$ cat src/rtl/div_sel_ctrl.sv
// Divide-factor change sequencer placed in front of the odd/even clock divider.
// Every ratio change is applied as gate -> load -> settle, so the divided clock never emits a runt pulse.
module div_sel_ctrl #(
    parameter  int MAX_DIV_FAC = 3,
    parameter  int DEFAULT_SEL = 1,
    parameter  int GATE_CYC    = 2,
    localparam int SEL_W       = $clog2(MAX_DIV_FAC)
) (
    input  logic             clk_in,
    input  logic             rst,
    input  logic             req_valid,
    input  logic [SEL_W-1:0] req_sel,
    output logic             req_ready,
    output logic [SEL_W-1:0] div_sel,
    output logic             div_rst_n,
    output logic [SEL_W-1:0] cur_sel,
    output logic             busy,
    output logic             done,
    output logic             err,
    output logic [1:0]       dbg_state
);

    localparam int SETTLE_CYC = 2 * MAX_DIV_FAC;
    localparam int CNT_MAX    = (GATE_CYC > SETTLE_CYC) ? GATE_CYC : SETTLE_CYC;
    localparam int CNT_W      = $clog2(CNT_MAX + 1);

    // Handshake: a request is taken on the clk_in edge where req_valid && req_ready;
    // req_ready is only ever high in IDLE, and a valid seen while busy is dropped, not queued.
    typedef enum logic [1:0] {
        ST_IDLE   = 2'd0,
        ST_GATE   = 2'd1,
        ST_LOAD   = 2'd2,
        ST_SETTLE = 2'd3
    } state_t;

    state_t             r_state;
    state_t             w_state_nxt;
    logic [CNT_W-1:0]   r_cnt;
    logic [CNT_W-1:0]   w_cnt_nxt;
    logic [SEL_W-1:0]   r_pend_sel;
    logic [SEL_W-1:0]   w_pend_sel_nxt;

    logic [SEL_W-1:0]   r_div_sel;
    logic [SEL_W-1:0]   r_cur_sel;
    logic               r_div_rst_n;
    logic               r_req_ready;
    logic               r_busy;
    logic               r_done;
    logic               r_err;

    logic [SEL_W-1:0]   w_div_sel_nxt;
    logic [SEL_W-1:0]   w_cur_sel_nxt;
    logic               w_div_rst_n_nxt;
    logic               w_req_ready_nxt;
    logic               w_busy_nxt;
    logic               w_done_nxt;
    logic               w_err_nxt;

    logic               w_accept;
    logic               w_req_oor;
    logic               w_req_same;

    assign w_accept   = req_valid & r_req_ready;
    assign w_req_oor  = ({1'b0, req_sel} > (SEL_W + 1)'(MAX_DIV_FAC));
    assign w_req_same = (req_sel == r_cur_sel);

    always_ff @(posedge clk_in or posedge rst) begin
        if (rst) begin
            r_state     <= ST_IDLE;
            r_cnt       <= '0;
            r_pend_sel  <= '0;
            r_div_sel   <= SEL_W'(DEFAULT_SEL);
            r_cur_sel   <= SEL_W'(DEFAULT_SEL);
            r_div_rst_n <= 1'b0;
            r_req_ready <= 1'b0;
            r_busy      <= 1'b0;
            r_done      <= 1'b0;
            r_err       <= 1'b0;
        end else begin
            r_state     <= w_state_nxt;
            r_cnt       <= w_cnt_nxt;
            r_pend_sel  <= w_pend_sel_nxt;
            r_div_sel   <= w_div_sel_nxt;
            r_cur_sel   <= w_cur_sel_nxt;
            r_div_rst_n <= w_div_rst_n_nxt;
            r_req_ready <= w_req_ready_nxt;
            r_busy      <= w_busy_nxt;
            r_done      <= w_done_nxt;
            r_err       <= w_err_nxt;
        end
    end

    // The counter is reloaded on every state entry, so it never needs to wrap.
    always_comb begin
        w_state_nxt    = r_state;
        w_cnt_nxt      = r_cnt;
        w_pend_sel_nxt = r_pend_sel;
        case (r_state)
            ST_IDLE: begin
                if (w_accept && !w_req_oor && !w_req_same) begin
                    w_state_nxt    = ST_GATE;
                    w_cnt_nxt      = CNT_W'(GATE_CYC - 1);
                    w_pend_sel_nxt = req_sel;
                end
            end
            ST_GATE: begin
                if (r_cnt == '0) begin
                    w_state_nxt = ST_LOAD;
                    w_cnt_nxt   = '0;
                end else begin
                    w_cnt_nxt = r_cnt - 1'b1;
                end
            end
            ST_LOAD: begin
                w_state_nxt = ST_SETTLE;
                w_cnt_nxt   = CNT_W'(SETTLE_CYC - 1);
            end
            ST_SETTLE: begin
                if (r_cnt == '0) begin
                    w_state_nxt = ST_IDLE;
                    w_cnt_nxt   = '0;
                end else begin
                    w_cnt_nxt = r_cnt - 1'b1;
                end
            end
            default: begin
                w_state_nxt = ST_IDLE;
                w_cnt_nxt   = '0;
            end
        endcase
    end

    // Outputs are registered, so their next values follow the state being entered.
    always_comb begin
        w_div_sel_nxt   = r_cur_sel;
        w_cur_sel_nxt   = r_cur_sel;
        w_div_rst_n_nxt = 1'b1;
        w_req_ready_nxt = 1'b0;
        w_busy_nxt      = 1'b1;
        case (w_state_nxt)
            ST_IDLE: begin
                w_busy_nxt      = 1'b0;
                w_req_ready_nxt = 1'b1;
            end
            ST_GATE: begin
                w_div_sel_nxt = '0;
            end
            ST_LOAD: begin
                w_div_sel_nxt   = w_pend_sel_nxt;
                w_cur_sel_nxt   = w_pend_sel_nxt;
                w_div_rst_n_nxt = 1'b0;
            end
            ST_SETTLE: begin
                w_div_sel_nxt = w_pend_sel_nxt;
            end
            default: begin
                w_busy_nxt = 1'b0;
            end
        endcase
        w_done_nxt = ((r_state == ST_SETTLE) && (w_state_nxt == ST_IDLE)) ||
                     ((r_state == ST_IDLE) && w_accept && !w_req_oor && w_req_same);
        w_err_nxt  = (r_state == ST_IDLE) && w_accept && w_req_oor;
    end

    assign req_ready = r_req_ready;
    assign div_sel   = r_div_sel;
    assign div_rst_n = r_div_rst_n;
    assign cur_sel   = r_cur_sel;
    assign busy      = r_busy;
    assign done      = r_done;
    assign err       = r_err;
    assign dbg_state = r_state;

endmodule

$ cat config.mk
export PLATFORM = ihp-sg13g2
export DESIGN_NAME = div_sel_ctrl
export DESIGN_NICKNAME = d
export VERILOG_FILES = /design/src/rtl/div_sel_ctrl.sv
export SDC_FILE = /design/constraint.sdc
export NUM_CORES = 1
export LEC_CHECK = 0
export ABC_AREA = 1
export BUFFER_PORTS_ARGS = -buffer_cell sg13g2_buf_2
export CORE_AREA = 20 20 83 86
export CTS_CLUSTER_SIZE = 8
export DETAILED_ROUTE_END_ITERATION = 8
export DIE_AREA = 0 0 103 106
export PLACE_DENSITY = 0.54
export SLEW_MARGIN = 40
export SYNTH_ARGS = -nofsm -noshare
export SYNTH_HDL_FRONTEND = slang
export SYNTH_SLANG_ARGS = --single-unit
export TNS_END_PERCENT = 30
$ cat constraint.sdc
create_clock -name clk_in -period 2.4 [get_ports clk_in]
set_clock_uncertainty 0.15 [all_clocks]
set_input_delay 0.12 -clock clk_in [delete_from_list [all_inputs] [get_ports clk_in]]
set_output_delay 0.12 -clock clk_in [all_outputs]
set_load 0.01 [all_outputs]
==> results of run 1 <==
sequential cells by signal, indices dropped and copies added, names as in the netlist:
signal and flops:
div_rst_n 1, r_cnt 3, dbg_state 2, r_pend_sel 2, done 1, div_sel 2, busy 1, req_ready 1
cur_sel 2
worst paths after layout:
| path | startpoint | endpoint | slack [ns] |
|---|---|---|---|
| worst max-delay path | r_cnt[0] | div_sel[1] | 1.19 |
| worst min-delay path | req_sel[0] | r_pend_sel[0] | 0.03 |
| worst max register to register | r_cnt[0] | div_sel[1] | 1.19 |
| worst min register to register | r_cnt[1] | r_cnt[1] | 0.15 |
| max in group asynchronous | rst | busy | 1.63 |
| min in group asynchronous | rst | dbg_state[1] | 0.16 |
area by class of cell:
cell class,count,share of cell area
clock buffer,5,0.03193
clock inverter,1,0.003831
inverter,14,0.05875
multi-input combinational,45,0.2886
sequential,15,0.5172
tie,1,0.005109
timing repair buffer,15,0.09451
layout by cell type, fill, tap and decap left out:
master	synthesis	routed
nand3b_1	1	1
tielo	1	1
o21ai_1	7	7
nand2b_2	1	1
xor2_1	1	1
nand2_2	3	3
nand2_1	17	17
inv_1	12	13
a21oi_1	2	2
dfrbpq_1	15	15
nand3_1	4	4
inv_2	1	1
xnor2_1	2	2
nand2b_1	2	2
nor2b_1	2	2
buf_1	1	1
nor2_1	1	1
buf_2	0	19
nor2_2	2	2
inv_4	1	1
critical path: stages (launching register included):
cell and delay, ns:
dfrbpq_1 0.20, nor2_2 0.08, nand3_1 0.21, xnor2_1 0.17, inv_2 0.07, a21oi_1 0.10, nand2_1 0.07, nand2_1 0.03
kinds of logic (layout without fill, tap and decap cells):
kind of cell,Yosys count,after routing,synth area share
xor gates and xnor gates,3,3,0.03504
other,1,1,0.005839
and+or+nand+nor,33,33,0.2292
AOI/OAI and AO/OA,9,9,0.06569
DFF,15,15,0.5912
buffers and inverters,15,35,0.07299
layer usage:
layer	GRT usage	part of all wire
Metal5	0	0
Metal4	0	0.0041
Metal3	0.04773	0.48
Metal2	0.06529	0.52
stage by stage:
stage / setup WS, ns / cell area (um^2) / utilization / total power (uW)
after global routing: 1.068 / 1421 / 0.3764 / 962.9
after detailed placement: 1.220 / 1370 / 0.3630 / 816.0
after CTS: 1.189 / 1421 / 0.3764 / 914.4
final: 1.194 / 1421 / 0.3764 / 902.0
after global placement: 1.213 / 1370 / 0.3630 / 818.0
after floorplan: 1.383 / 1243 / - / 717.6
cell usage after synthesis, drive strengths merged (2+ instances only):
cell type	number	area [um^2]
inv	14	83.46
nand2b	3	32.66
nor2	3	29.03
nand3	4	36.29
dfrbpq	15	734.8
o21ai	7	63.50
xnor2	2	29.03
nor2b	2	18.14
a21oi	2	18.14
nand2	20	156.0
where the power goes:
| group | internal (uW) | switching [uW] | total (uW) |
|---|---|---|---|
| combinational | 118 | 162 | 280 |
| sequential | 488 | 36.3 | 524 |
| clock | 42.4 | 55.1 | 97.6 |
==> summary.md, run 1 <==
| Metric | Value |
|---|---|
| Status | `complete, no violations` |
| Ys Warns | `1` |
| Die ar. | `10920 um^2` |
| H-tree depth | `2` |
| CP Class | `reg2reg` |
| DR DRC count | `0` |
| Metal2 WL | `1.009 mm` |
| Gp weighted congestion | `0.4778` |
| Synthesis-stage register bit count | `15` |
| Pleak | `0.1494 uW` |
| Final setup fails | `0` |
| Count of input and output buffers | `14` |
| Sequential Area | `between 700 and 800 um^2` |
| Core box area | `~3800 um^2` |
| Fin Setup TNS | `0 ns` |
| Metal4 wire length | `8 um` |
| Die height | `106 um` |
| CTS root buffer | `buf_2` |
| Well Taps | `0` |
| Drt first pass iters | `4` |
| GRT overflow | `0` |
| Chip width | `around 100 um` |
| Worst-path clk slew | `roughly 0.050 ns` |
| CTS tree | `done` |
| Placed insts | `90` |
| R2R cell count | `7` |
| Antenna viol nets, final | `0` |
| RSZ-0062 raised after global routing | `no` |
| Relative slew slack | `0.9058` |
| # IOs | `16` |
| WP data arrival | `1.12 ns` |
| Startpoint Class | `register` |
| Post-CTS sizing | `0` |
| Final period util | `0.5023` |
| CP Capture Type | `register` |
| Synthesized Nets | `81` |
| Peak VDD IR | `6.823 mV` |
| Max-fanout violation count | `0` |
| Worst hold path type | `in2reg` |
| Yosys cell types | `19` |
| Cell area power density | `634.9 nW/um^2` |
| WP data required | `2.31 ns` |
| Share of cells above drive strength 1 | `0.2813` |
| Initial antenna violation count | `0` |
| Vias in the first global route | `~500` |
| Avg Cell Area, Syn | `16.35 um^2` |
| Inserted Diodes | `0` |
| Hold_buf cts | `0` |
| Area Overhead vs Synth | `14.31%` |
| DP Wirelength | `1.503 mm` |
| Worst Max-Slew Pin Slew | `0.2361 ns` |
| Sequential fraction of the synthesis area | `0.5912` |
| Rows | `16` |
| Fmax | `just over 800 MHz` |
| Routed via count | `502` |
| Worst skew pair latency | `0.18 ns` |
| Worst Hold Path Cells | `3` |
| Iter 0 DRT Violations | `21` |
| First-pass GRT wire length | `roughly 3.0 mm` |
| Clock sink count | `15` |
| Crit Path Max Fanout | `5` |
| Syn Inst Count | `76` |
| DR vias/cell | `5.229` |
| Endpoints failing hold | `0` |
| Max cap viols | `0` |
| Num CTS Buffers | `5` |
| Final min period | `1.206 ns` |
| Footprint of the multi-input gates | `410.1 um^2` |
| Tot GR Track Use | `0.02765` |
| Clock buffer depth | `2` |
| Starting density of the core | `0.3293` |
| Setup Fix Bufs, Post-CTS | `0` |
| Worst hold margin | `roughly 0.03 ns` |
| Metal3 WL | `931 um` |
| Layout fillers | `258` |
| Non-filler instance count after layout | `96` |
| Max-slew violation count | `0` |
| Ys flop type | `dfrbpq_1` |
| NumNets Final | `about 100` |
| Pin count of the biggest net entering global routing | `9` |
| Synthesized cell area | `1243 um^2` |
| Total wire length | `just under 2 mm` |
| Avg WL per Cell | `between 20 and 25 um` |
Note: power is estimated with default switching activity, not from simulation.
==> run 2: changes to the inputs <==
--- a/config.mk
+++ b/config.mk
@@ -11,7 +11,7 @@
 export CTS_CLUSTER_SIZE = 8
 export DETAILED_ROUTE_END_ITERATION = 8
 export DIE_AREA = 0 0 103 106
-export PLACE_DENSITY = 0.54
+export PLACE_DENSITY = 0.56
 export SLEW_MARGIN = 40
 export SYNTH_ARGS = -nofsm -noshare
 export SYNTH_HDL_FRONTEND = slang
==> constraint.sdc (replaced) <==
create_clock -name clk_in -period 1.1 [get_ports clk_in]
set_clock_uncertainty 0.15 [all_clocks]
set_input_delay 0.055 -clock clk_in [delete_from_list [all_inputs] [get_ports clk_in]]
set_output_delay 0.055 -clock clk_in [all_outputs]
set_load 0.01 [all_outputs]
==> run 2 against run 1 <==
  * Via count is 8.4% higher
  * Sequential share of layout area is 4.8 points lower
  * Largest power group unchanged
  * Final cell count is 13% higher
  * Utilization grew 4.2 points
  * Largest cell class unchanged
  * Setup slack lost 1.2 ns
  * Count of clock-buffer cells in the layout unchanged
  * Register-to-register slack worse by 1.2 ns
  * Non-clock buffer count up 12
  * Die area did not move
  * Critical path depth is the same
==> summary.md, run 2 (synthesized netlist as in run 1, its figures left out) <==
| Metric | Value |
|---|---|
| Status | `complete, no violations (unchanged)` |
| H-tree depth | `2 (unchanged)` |
| Chip width | `103 um (unchanged)` |
| Starting density of the core | `0.3293 (unchanged)` |
| CP Capture Type | `register (unchanged)` |
| Comb power frac | `0.366 (was 0.310)` |
| Critical-path top delay cell | `dfrbpq_2 (was nand3_1)` |
| Worst Max-Slew Pin Slew | `0.2470 ns (was 0.2361 ns)` |
| Die height | `106 um (unchanged)` |
| WP data arrival | `1.01 ns (was 1.12 ns)` |
| Max reg flops | `3 (unchanged)` |
| CTS tree | `done (unchanged)` |
| Metal2 WL | `1.224 mm (was 1.009 mm)` |
| Non-filler instance count after layout | `108 (was 96)` |
| Startpoint Class | `register (unchanged)` |
| Well Taps | `0 (unchanged)` |
| Rows | `16 (unchanged)` |
| Worst-path cell chain | `nor2_2 -> nand3_1 -> xnor2_1 -> inv_2 -> a21oi_2 -> nand2_2 -> nand2_1 (was nor2_2 -> nand3_1 -> xnor2_1 -> inv_2 -> a21oi_1 -> nand2_1 -> nand2_1)` |
| Drt first pass iters | `4 (unchanged)` |
| Metal4 wire length | `36 um (was 8 um)` |
| Num CTS Buffers | `5 (unchanged)` |
| DR DRC count | `0 (unchanged)` |
| Clock sink count | `15 (unchanged)` |
| DP Wirelength | `1.667 mm (was 1.503 mm)` |
| # IOs | `16 (unchanged)` |
| Family with the most delay on the worst path | `simple AND/OR/NAND/NOR gates (unchanged)` |
| Pleak | `0.1441 uW (was 0.1494 uW)` |
| Worst hold path type | `in2reg (unchanged)` |
| Int Pwr | `1499 uW (was 648.1 uW)` |
| Iter 0 DRT Violations | `31 (was 21)` |
| NumNets Final | `114 (was 102)` |
| Clock network fraction of design power | `0.098 (was 0.108)` |
| Die ar. | `10920 um^2 (unchanged)` |
| CTS root buffer | `buf_2 (unchanged)` |
| DR vias/cell | `5.037 (was 5.229)` |
| Biggest register | `r_cnt (unchanged)` |
| Cell area power density | `1349 nW/um^2 (was 634.9 nW/um^2)` |
| Fmax | `913.1 MHz (was 829.4 MHz)` |
| Max cap viols | `0 (unchanged)` |
| Avg WL per Cell | `20.46 um (was 20.30 um)` |
| Crit Path Max Fanout | `4 (was 5)` |
| Sw Ratio | `0.2960 (was 0.2814)` |
| RSZ-0062 raised after global routing | `yes (was no)` |
| WP data required | `1.01 ns (was 2.31 ns)` |
| Post-place setup slack | `0.04833 ns (was 1.220 ns)` |
| Placed insts | `99 (was 90)` |
| Core box area | `3774 um^2 (unchanged)` |
| CP Class | `reg2reg (unchanged)` |
| Seq pwr share | `0.536 (was 0.581)` |
| Tot GR Track Use | `0.02996 (was 0.02765)` |
| Max-slew violation count | `0 (unchanged)` |
| Endpoints failing hold | `0 (unchanged)` |
| Gp weighted congestion | `0.4890 (was 0.4778)` |
| Pin count of the biggest net entering global routing | `9 (unchanged)` |
| Antenna viol nets, final | `0 (unchanged)` |
| Share of cells above drive strength 1 | `0.4074 (was 0.2813)` |
| Final Worst Setup Slack | `0.004772 ns (was 1.194 ns)` |
| Total wire length | `2.210 mm (was 1.949 mm)` |
| Area Overhead vs Synth | `27.01% (was 14.31%)` |
| Commonest non-fill, non-tap cell in the layout | `buf_2 (unchanged)` |
| Final min period | `1.095 ns (was 1.206 ns)` |
| Worst-path clk slew | `0.05 ns (about the same)` |
| Worst skew pair latency | `0.18 ns (about the same)` |
| Largest stage delay, worst path | `0.20 ns (was 0.21 ns)` |
| Most frequent cells in the layout | `22 x buf_2, 12 x dfrbpq_1, 11 x inv_1, 10 x nand2_2, 10 x nand2_1 (was 19 x buf_2, 17 x nand2_1, 15 x dfrbpq_1, 13 x inv_1, 7 x o21ai_1)` |
| Final period util | `0.9957 (was 0.5023)` |
| Count of input and output buffers | `14 (unchanged)` |
| First-pass GRT wire length | `3.355 mm (was 3.038 mm)` |
| Clock buffer depth | `2 (unchanged)` |
| Vias in the first global route | `549 (was 501)` |
| Relative slew slack | `0.9015 (was 0.9058)` |
| Max-fanout violation count | `0 (unchanged)` |
| Final setup fails | `0 (unchanged)` |
| Buf/Inv on CP | `1 (unchanged)` |
| Metal3 WL | `949 um (was 931 um)` |
| GRT overflow | `0 (unchanged)` |
| NetSw | `630.2 uW (was 253.8 uW)` |
| Inserted Diodes | `0 (unchanged)` |
| Initial antenna violation count | `0 (unchanged)` |
| Routed via count | `544 (was 502)` |
| Peak VDD IR | `9.775 mV (was 6.823 mV)` |
-- run 2: final cells by class --
type                       count  area [um^2]
sequential                    15        740.3
fill                         243         2195
clock buffer                   5        45.36
inverter                      14        87.09
multi-input combinational     45        440.9
tie                            1        7.258
timing repair buffer          27        252.2
clock inverter                 1        5.443
-- run 2: per-layer routing --
layer   vias to the layer above  track usage  part of all wire
Metal3                        8      0.04510              0.43
Metal4                        0            0             0.016
Metal5                        -            0                 0
Metal2                      231      0.08000              0.55
Metal1                      305            -                 -
-- run 2: worst paths after layout --
path,from,end,slack [ns],cells past startpoint
min in group asynchronous,rst,cur_sel[0],0.14,2
setup / recovery,r_cnt[1],div_sel[1],0.005,7
hold / removal,req_sel[0],done,0.01,4
hold reg to reg,r_cnt[1],r_cnt[1],0.15,2
max in group asynchronous,rst,div_sel[0],0.54,3
setup reg to reg,r_cnt[1],div_sel[1],0.005,7
-- run 2: timing repair --
| item | 4_1_cts | 5_1_grt |
|---|---|---|
| setup buffers | 0 | 2 |
| endpoints found under the hold margin | 1 | 0 |
| resized for setup | 0 | 16 |
| hold buffers | 1 | 0 |
| endpoints found under the setup margin | 0 | 7 |
-- run 2: worst min-delay path, delay by kind of cell --
kind,cells,cell delay (ns)
compound gates,1,0.05
buf+inv,1,0.06
xor+xnor,1,0.09
simple gates,1,0.05
-- run 2: power groups by stage --
stage | clock network (uW) | logic [uW] | registers, uW
after floorplan | 0 | 397 | 1170
after CTS | 215 | 701 | 1130
after detailed placement | 0 | 696 | 1140
after global routing | 236 | 878 | 1160
after global placement | 0 | 688 | 1140
final | 208 | 779 | 1140
-- run 2: metrics by stage --
stage	util	total power [uW]	TNS, ns	hold slack, ns	instance area (um^2)
after CTS	0.4024	2046	0	0.01500	1519
final	0.4183	2129	0	0.01275	1579
after detailed placement	0.3846	1837	0	0.1341	1452
after floorplan	-	1566	0	0.04674	1243
after global placement	0.3846	1828	0	0.1358	1452
after global routing	0.4183	2272	-0.1552	0.03038	1579
==> run 3: changes to the inputs <==
--- a/config.mk
+++ b/config.mk
@@ -6,13 +6,15 @@
 export NUM_CORES = 1
 export LEC_CHECK = 0
 export ABC_AREA = 1
+export ABC_CLOCK_PERIOD_IN_PS = 1100
 export BUFFER_PORTS_ARGS = -buffer_cell sg13g2_buf_2
 export CORE_AREA = 20 20 83 86
 export CTS_CLUSTER_SIZE = 8
 export DETAILED_ROUTE_END_ITERATION = 8
 export DIE_AREA = 0 0 103 106
 export PLACE_DENSITY = 0.56
-export SLEW_MARGIN = 40
+export REMOVE_ABC_BUFFERS = 1
+export SLEW_MARGIN = 20
 export SYNTH_ARGS = -nofsm -noshare
 export SYNTH_HDL_FRONTEND = slang
 export SYNTH_SLANG_ARGS = --single-unit
==> run 3 against run 2 <==
  * Setup slack gained 0.013 ns
  * Wire length grew 1.0%
  * Utilization rose by 1.2 points
  * Combinational power up 4.1%
  * Hold slack gained 0.023 ns
  * Critical path type unchanged
==> summary.md, run 3 (synthesized netlist as in run 1, its figures left out) <==
| Metric | Value |
|---|---|
| Status | `complete, no violations (unchanged)` |
| Final Worst Setup Slack | `0.01736 ns (was 0.004772 ns)` |
| Tot GR Track Use | `0.03131 (was 0.02996)` |
| Avg WL per Cell | `19.93 um (was 20.46 um)` |
| Final min period | `1.083 ns (was 1.095 ns)` |
| Layout fillers | `240 (was 243)` |
| DP Area | `1430 um^2 (was 1452 um^2)` |
| R2R Setup Slk | `0.02 ns (was 0.005 ns)` |
| WP data required | `1.02 ns (was 1.01 ns)` |
| Placed insts | `96 (was 99)` |
| Pleak | `0.1419 uW (was 0.1441 uW)` |
| Antenna viol nets, final | `0 (unchanged)` |
| Die height | `106 um (unchanged)` |
| Final period util | `0.9842 (was 0.9957)` |
| WHS Endpoint | `r_pend_sel[0] (was done)` |
| Final setup fails | `0 (unchanged)` |
| Endpoints failing hold | `0 (unchanged)` |
| Startpoint Class | `register (unchanged)` |
| Die ar. | `10920 um^2 (unchanged)` |
| Share of cells above drive strength 1 | `0.4107 (was 0.4074)` |
| Footprint of the multi-input gates | `444.5 um^2 (was 440.9 um^2)` |
| R2R cell count | `8 (was 7)` |
| Non-filler instance count after layout | `112 (was 108)` |
| Most frequent cells in the layout | `22 x buf_2, 12 x inv_1, 11 x buf_1 (was 22 x buf_2, 12 x dfrbpq_1, 11 x inv_1, 10 x nand2_2, 10 x nand2_1)` |
| CP Capture Type | `register (unchanged)` |
| Area Overhead vs Synth | `30.51% (was 27.01%)` |
| Util after Layout | `0.4298 (was 0.4183)` |
| WP data arrival | `1.01 ns (about the same)` |
| Starting density of the core | `0.3293 (unchanged)` |
| Pin count of the biggest net entering global routing | `9 (unchanged)` |
| Gp weighted congestion | `0.4989 (was 0.4890)` |
| DR vias/cell | `4.866 (was 5.037)` |
| Worst-path clk slew | `0.05 ns (about the same)` |
| Routed via count | `545 (was 544)` |
| Grt Metal2 use | `0.08092 (was 0.08000)` |
| GRT overflow | `0 (unchanged)` |
| CP Class | `reg2reg (unchanged)` |
| Worst Hold Path Cells | `5 (was 4)` |
| GR Util Metal3 | `0.04905 (was 0.04510)` |
| CTS root buffer | `buf_2 (unchanged)` |
| Commonest non-fill, non-tap cell in the layout | `buf_2 (unchanged)` |
| Crit Path Max Fanout | `4 (unchanged)` |
| FF-to-FF End | `div_sel[1] (unchanged)` |
| Vias in the first global route | `586 (was 549)` |
| Final instance area | `1622 um^2 (was 1579 um^2)` |
| Hold path startpoint | `req_valid (was req_sel[0])` |
| Sequential Area | `743.9 um^2 (was 740.3 um^2)` |
| Metal4 global-route usage | `0 (unchanged)` |
| Peak VDD IR | `22.80 mV (was 9.775 mV)` |
| Max cap viols | `0 (unchanged)` |
| Worst skew pair latency | `0.19 ns (was 0.18 ns)` |
| Rows | `16 (unchanged)` |
| Iter 0 DRT Violations | `20 (was 31)` |
| DR DRC count | `0 (unchanged)` |
| Fin Setup TNS | `0 ns (unchanged)` |
| First-pass GRT wire length | `3.441 mm (was 3.355 mm)` |
| Cell area power density | `1348 nW/um^2 (was 1349 nW/um^2)` |
| Gr busiest metal | `Metal2 (unchanged)` |
| Count of input and output buffers | `14 (unchanged)` |
| Max reg flops | `3 (unchanged)` |
| Relative slew slack | `0.9048 (was 0.9015)` |
| Worst Max-Slew Pin Slew | `0.2388 ns (was 0.2470 ns)` |
| Core box area | `3774 um^2 (unchanged)` |
| Worst hold path type | `in2reg (unchanged)` |
| Drt first pass iters | `2 (was 4)` |
| Total wire length | `2.232 mm (was 2.210 mm)` |
| NumNets Final | `118 (was 114)` |
| Well Taps | `0 (unchanged)` |
| Clock buffer depth | `2 (unchanged)` |
| # IOs | `16 (unchanged)` |
| Fmax | `923.7 MHz (was 913.1 MHz)` |
| Max-fanout violation count | `0 (unchanged)` |
| Post-place setup slack | `0.02582 ns (was 0.04833 ns)` |
| Inserted Diodes | `0 (unchanged)` |
| H-tree depth | `2 (unchanged)` |
| Chip width | `103 um (unchanged)` |
| Clock sink count | `15 (unchanged)` |
| Biggest register | `r_cnt (unchanged)` |
| Max-slew violation count | `0 (unchanged)` |
| Worst flop-to-flop path startpoint | `cur_sel[0] (was r_cnt[1])` |
| DP Wirelength | `1.614 mm (was 1.667 mm)` |
| Num CTS Buffers | `5 (unchanged)` |
| RSZ-0062 raised after global routing | `yes (unchanged)` |
| Initial antenna violation count | `0 (unchanged)` |
| CTS tree | `done (unchanged)` |
## run 3: metal layers
| layer | wire [um] | vias up | part of all wire |
|---|---|---|---|
| Metal4 | 7 | 0 | 0.0031 |
| Metal1 | - | 314 | - |
| Metal2 | 1246 | 229 | 0.56 |
| Metal5 | 0 | - | 0 |
| Metal3 | 977 | 2 | 0.44 |
## run 3: final cells by class
class	instances	area share
clock buffers	5	0.02796
repair buffers	31	0.1790
inverters	14	0.05257
multi-input cells	45	0.2741
tie cells	1	0.004474
flip-flops and latches	15	0.4586
clock inverters	1	0.003356
## run 3: how the worst max path moves through the flow
stage | from | to | slack, ns | depth (start not counted)
floorplan | r_cnt[0] | div_sel[1] | 0.08 | 7
global placement | r_cnt[0] | div_sel[1] | 0.06 | 7
detailed placement | cur_sel[0] | div_sel[1] | 0.03 | 8
CTS | cur_sel[0] | div_sel[1] | 0.01 | 8
global route | cur_sel[1] | r_cnt[1] | -0.06 | 8
finish | cur_sel[0] | div_sel[1] | 0.02 | 8
## run 3: critical path: stages, from the launching register on
cell	delay (ns)
dfrbpq_2	0.21
xor2_1	0.14
nand2_2	0.12
buf_1	0.10
nand3b_1	0.06
nand2_2	0.07
inv_2	0.03
nand2_1	0.04
nand2_1	0.04
## run 3: metrics by stage
stage / total power (uW) / hold slack (ns)
finish: 2187 / 0.03587
detailed placement: 1829 / 0.1375
global route: 2332 / 0.04753
CTS: 2047 / -0.002246
global placement: 1815 / 0.1348
floorplan: 1565 / 0.04674
## run 3: repair_timing
item	CTS	global route
resized for setup	0	18
endpoints found under the setup margin	0	6
hold buffers	1	1
endpoints found under the hold margin	2	1
setup buffers	0	8
## run 3: report_power, final
| group | internal, uW | total [uW] | switching, uW |
|---|---|---|---|
| registers | 1080 | 1160 | 75.9 |
| logic | 366 | 811 | 445 |
| clock network | 92.4 | 218 | 125 |
| total | 1540 | 2190 | 646 |
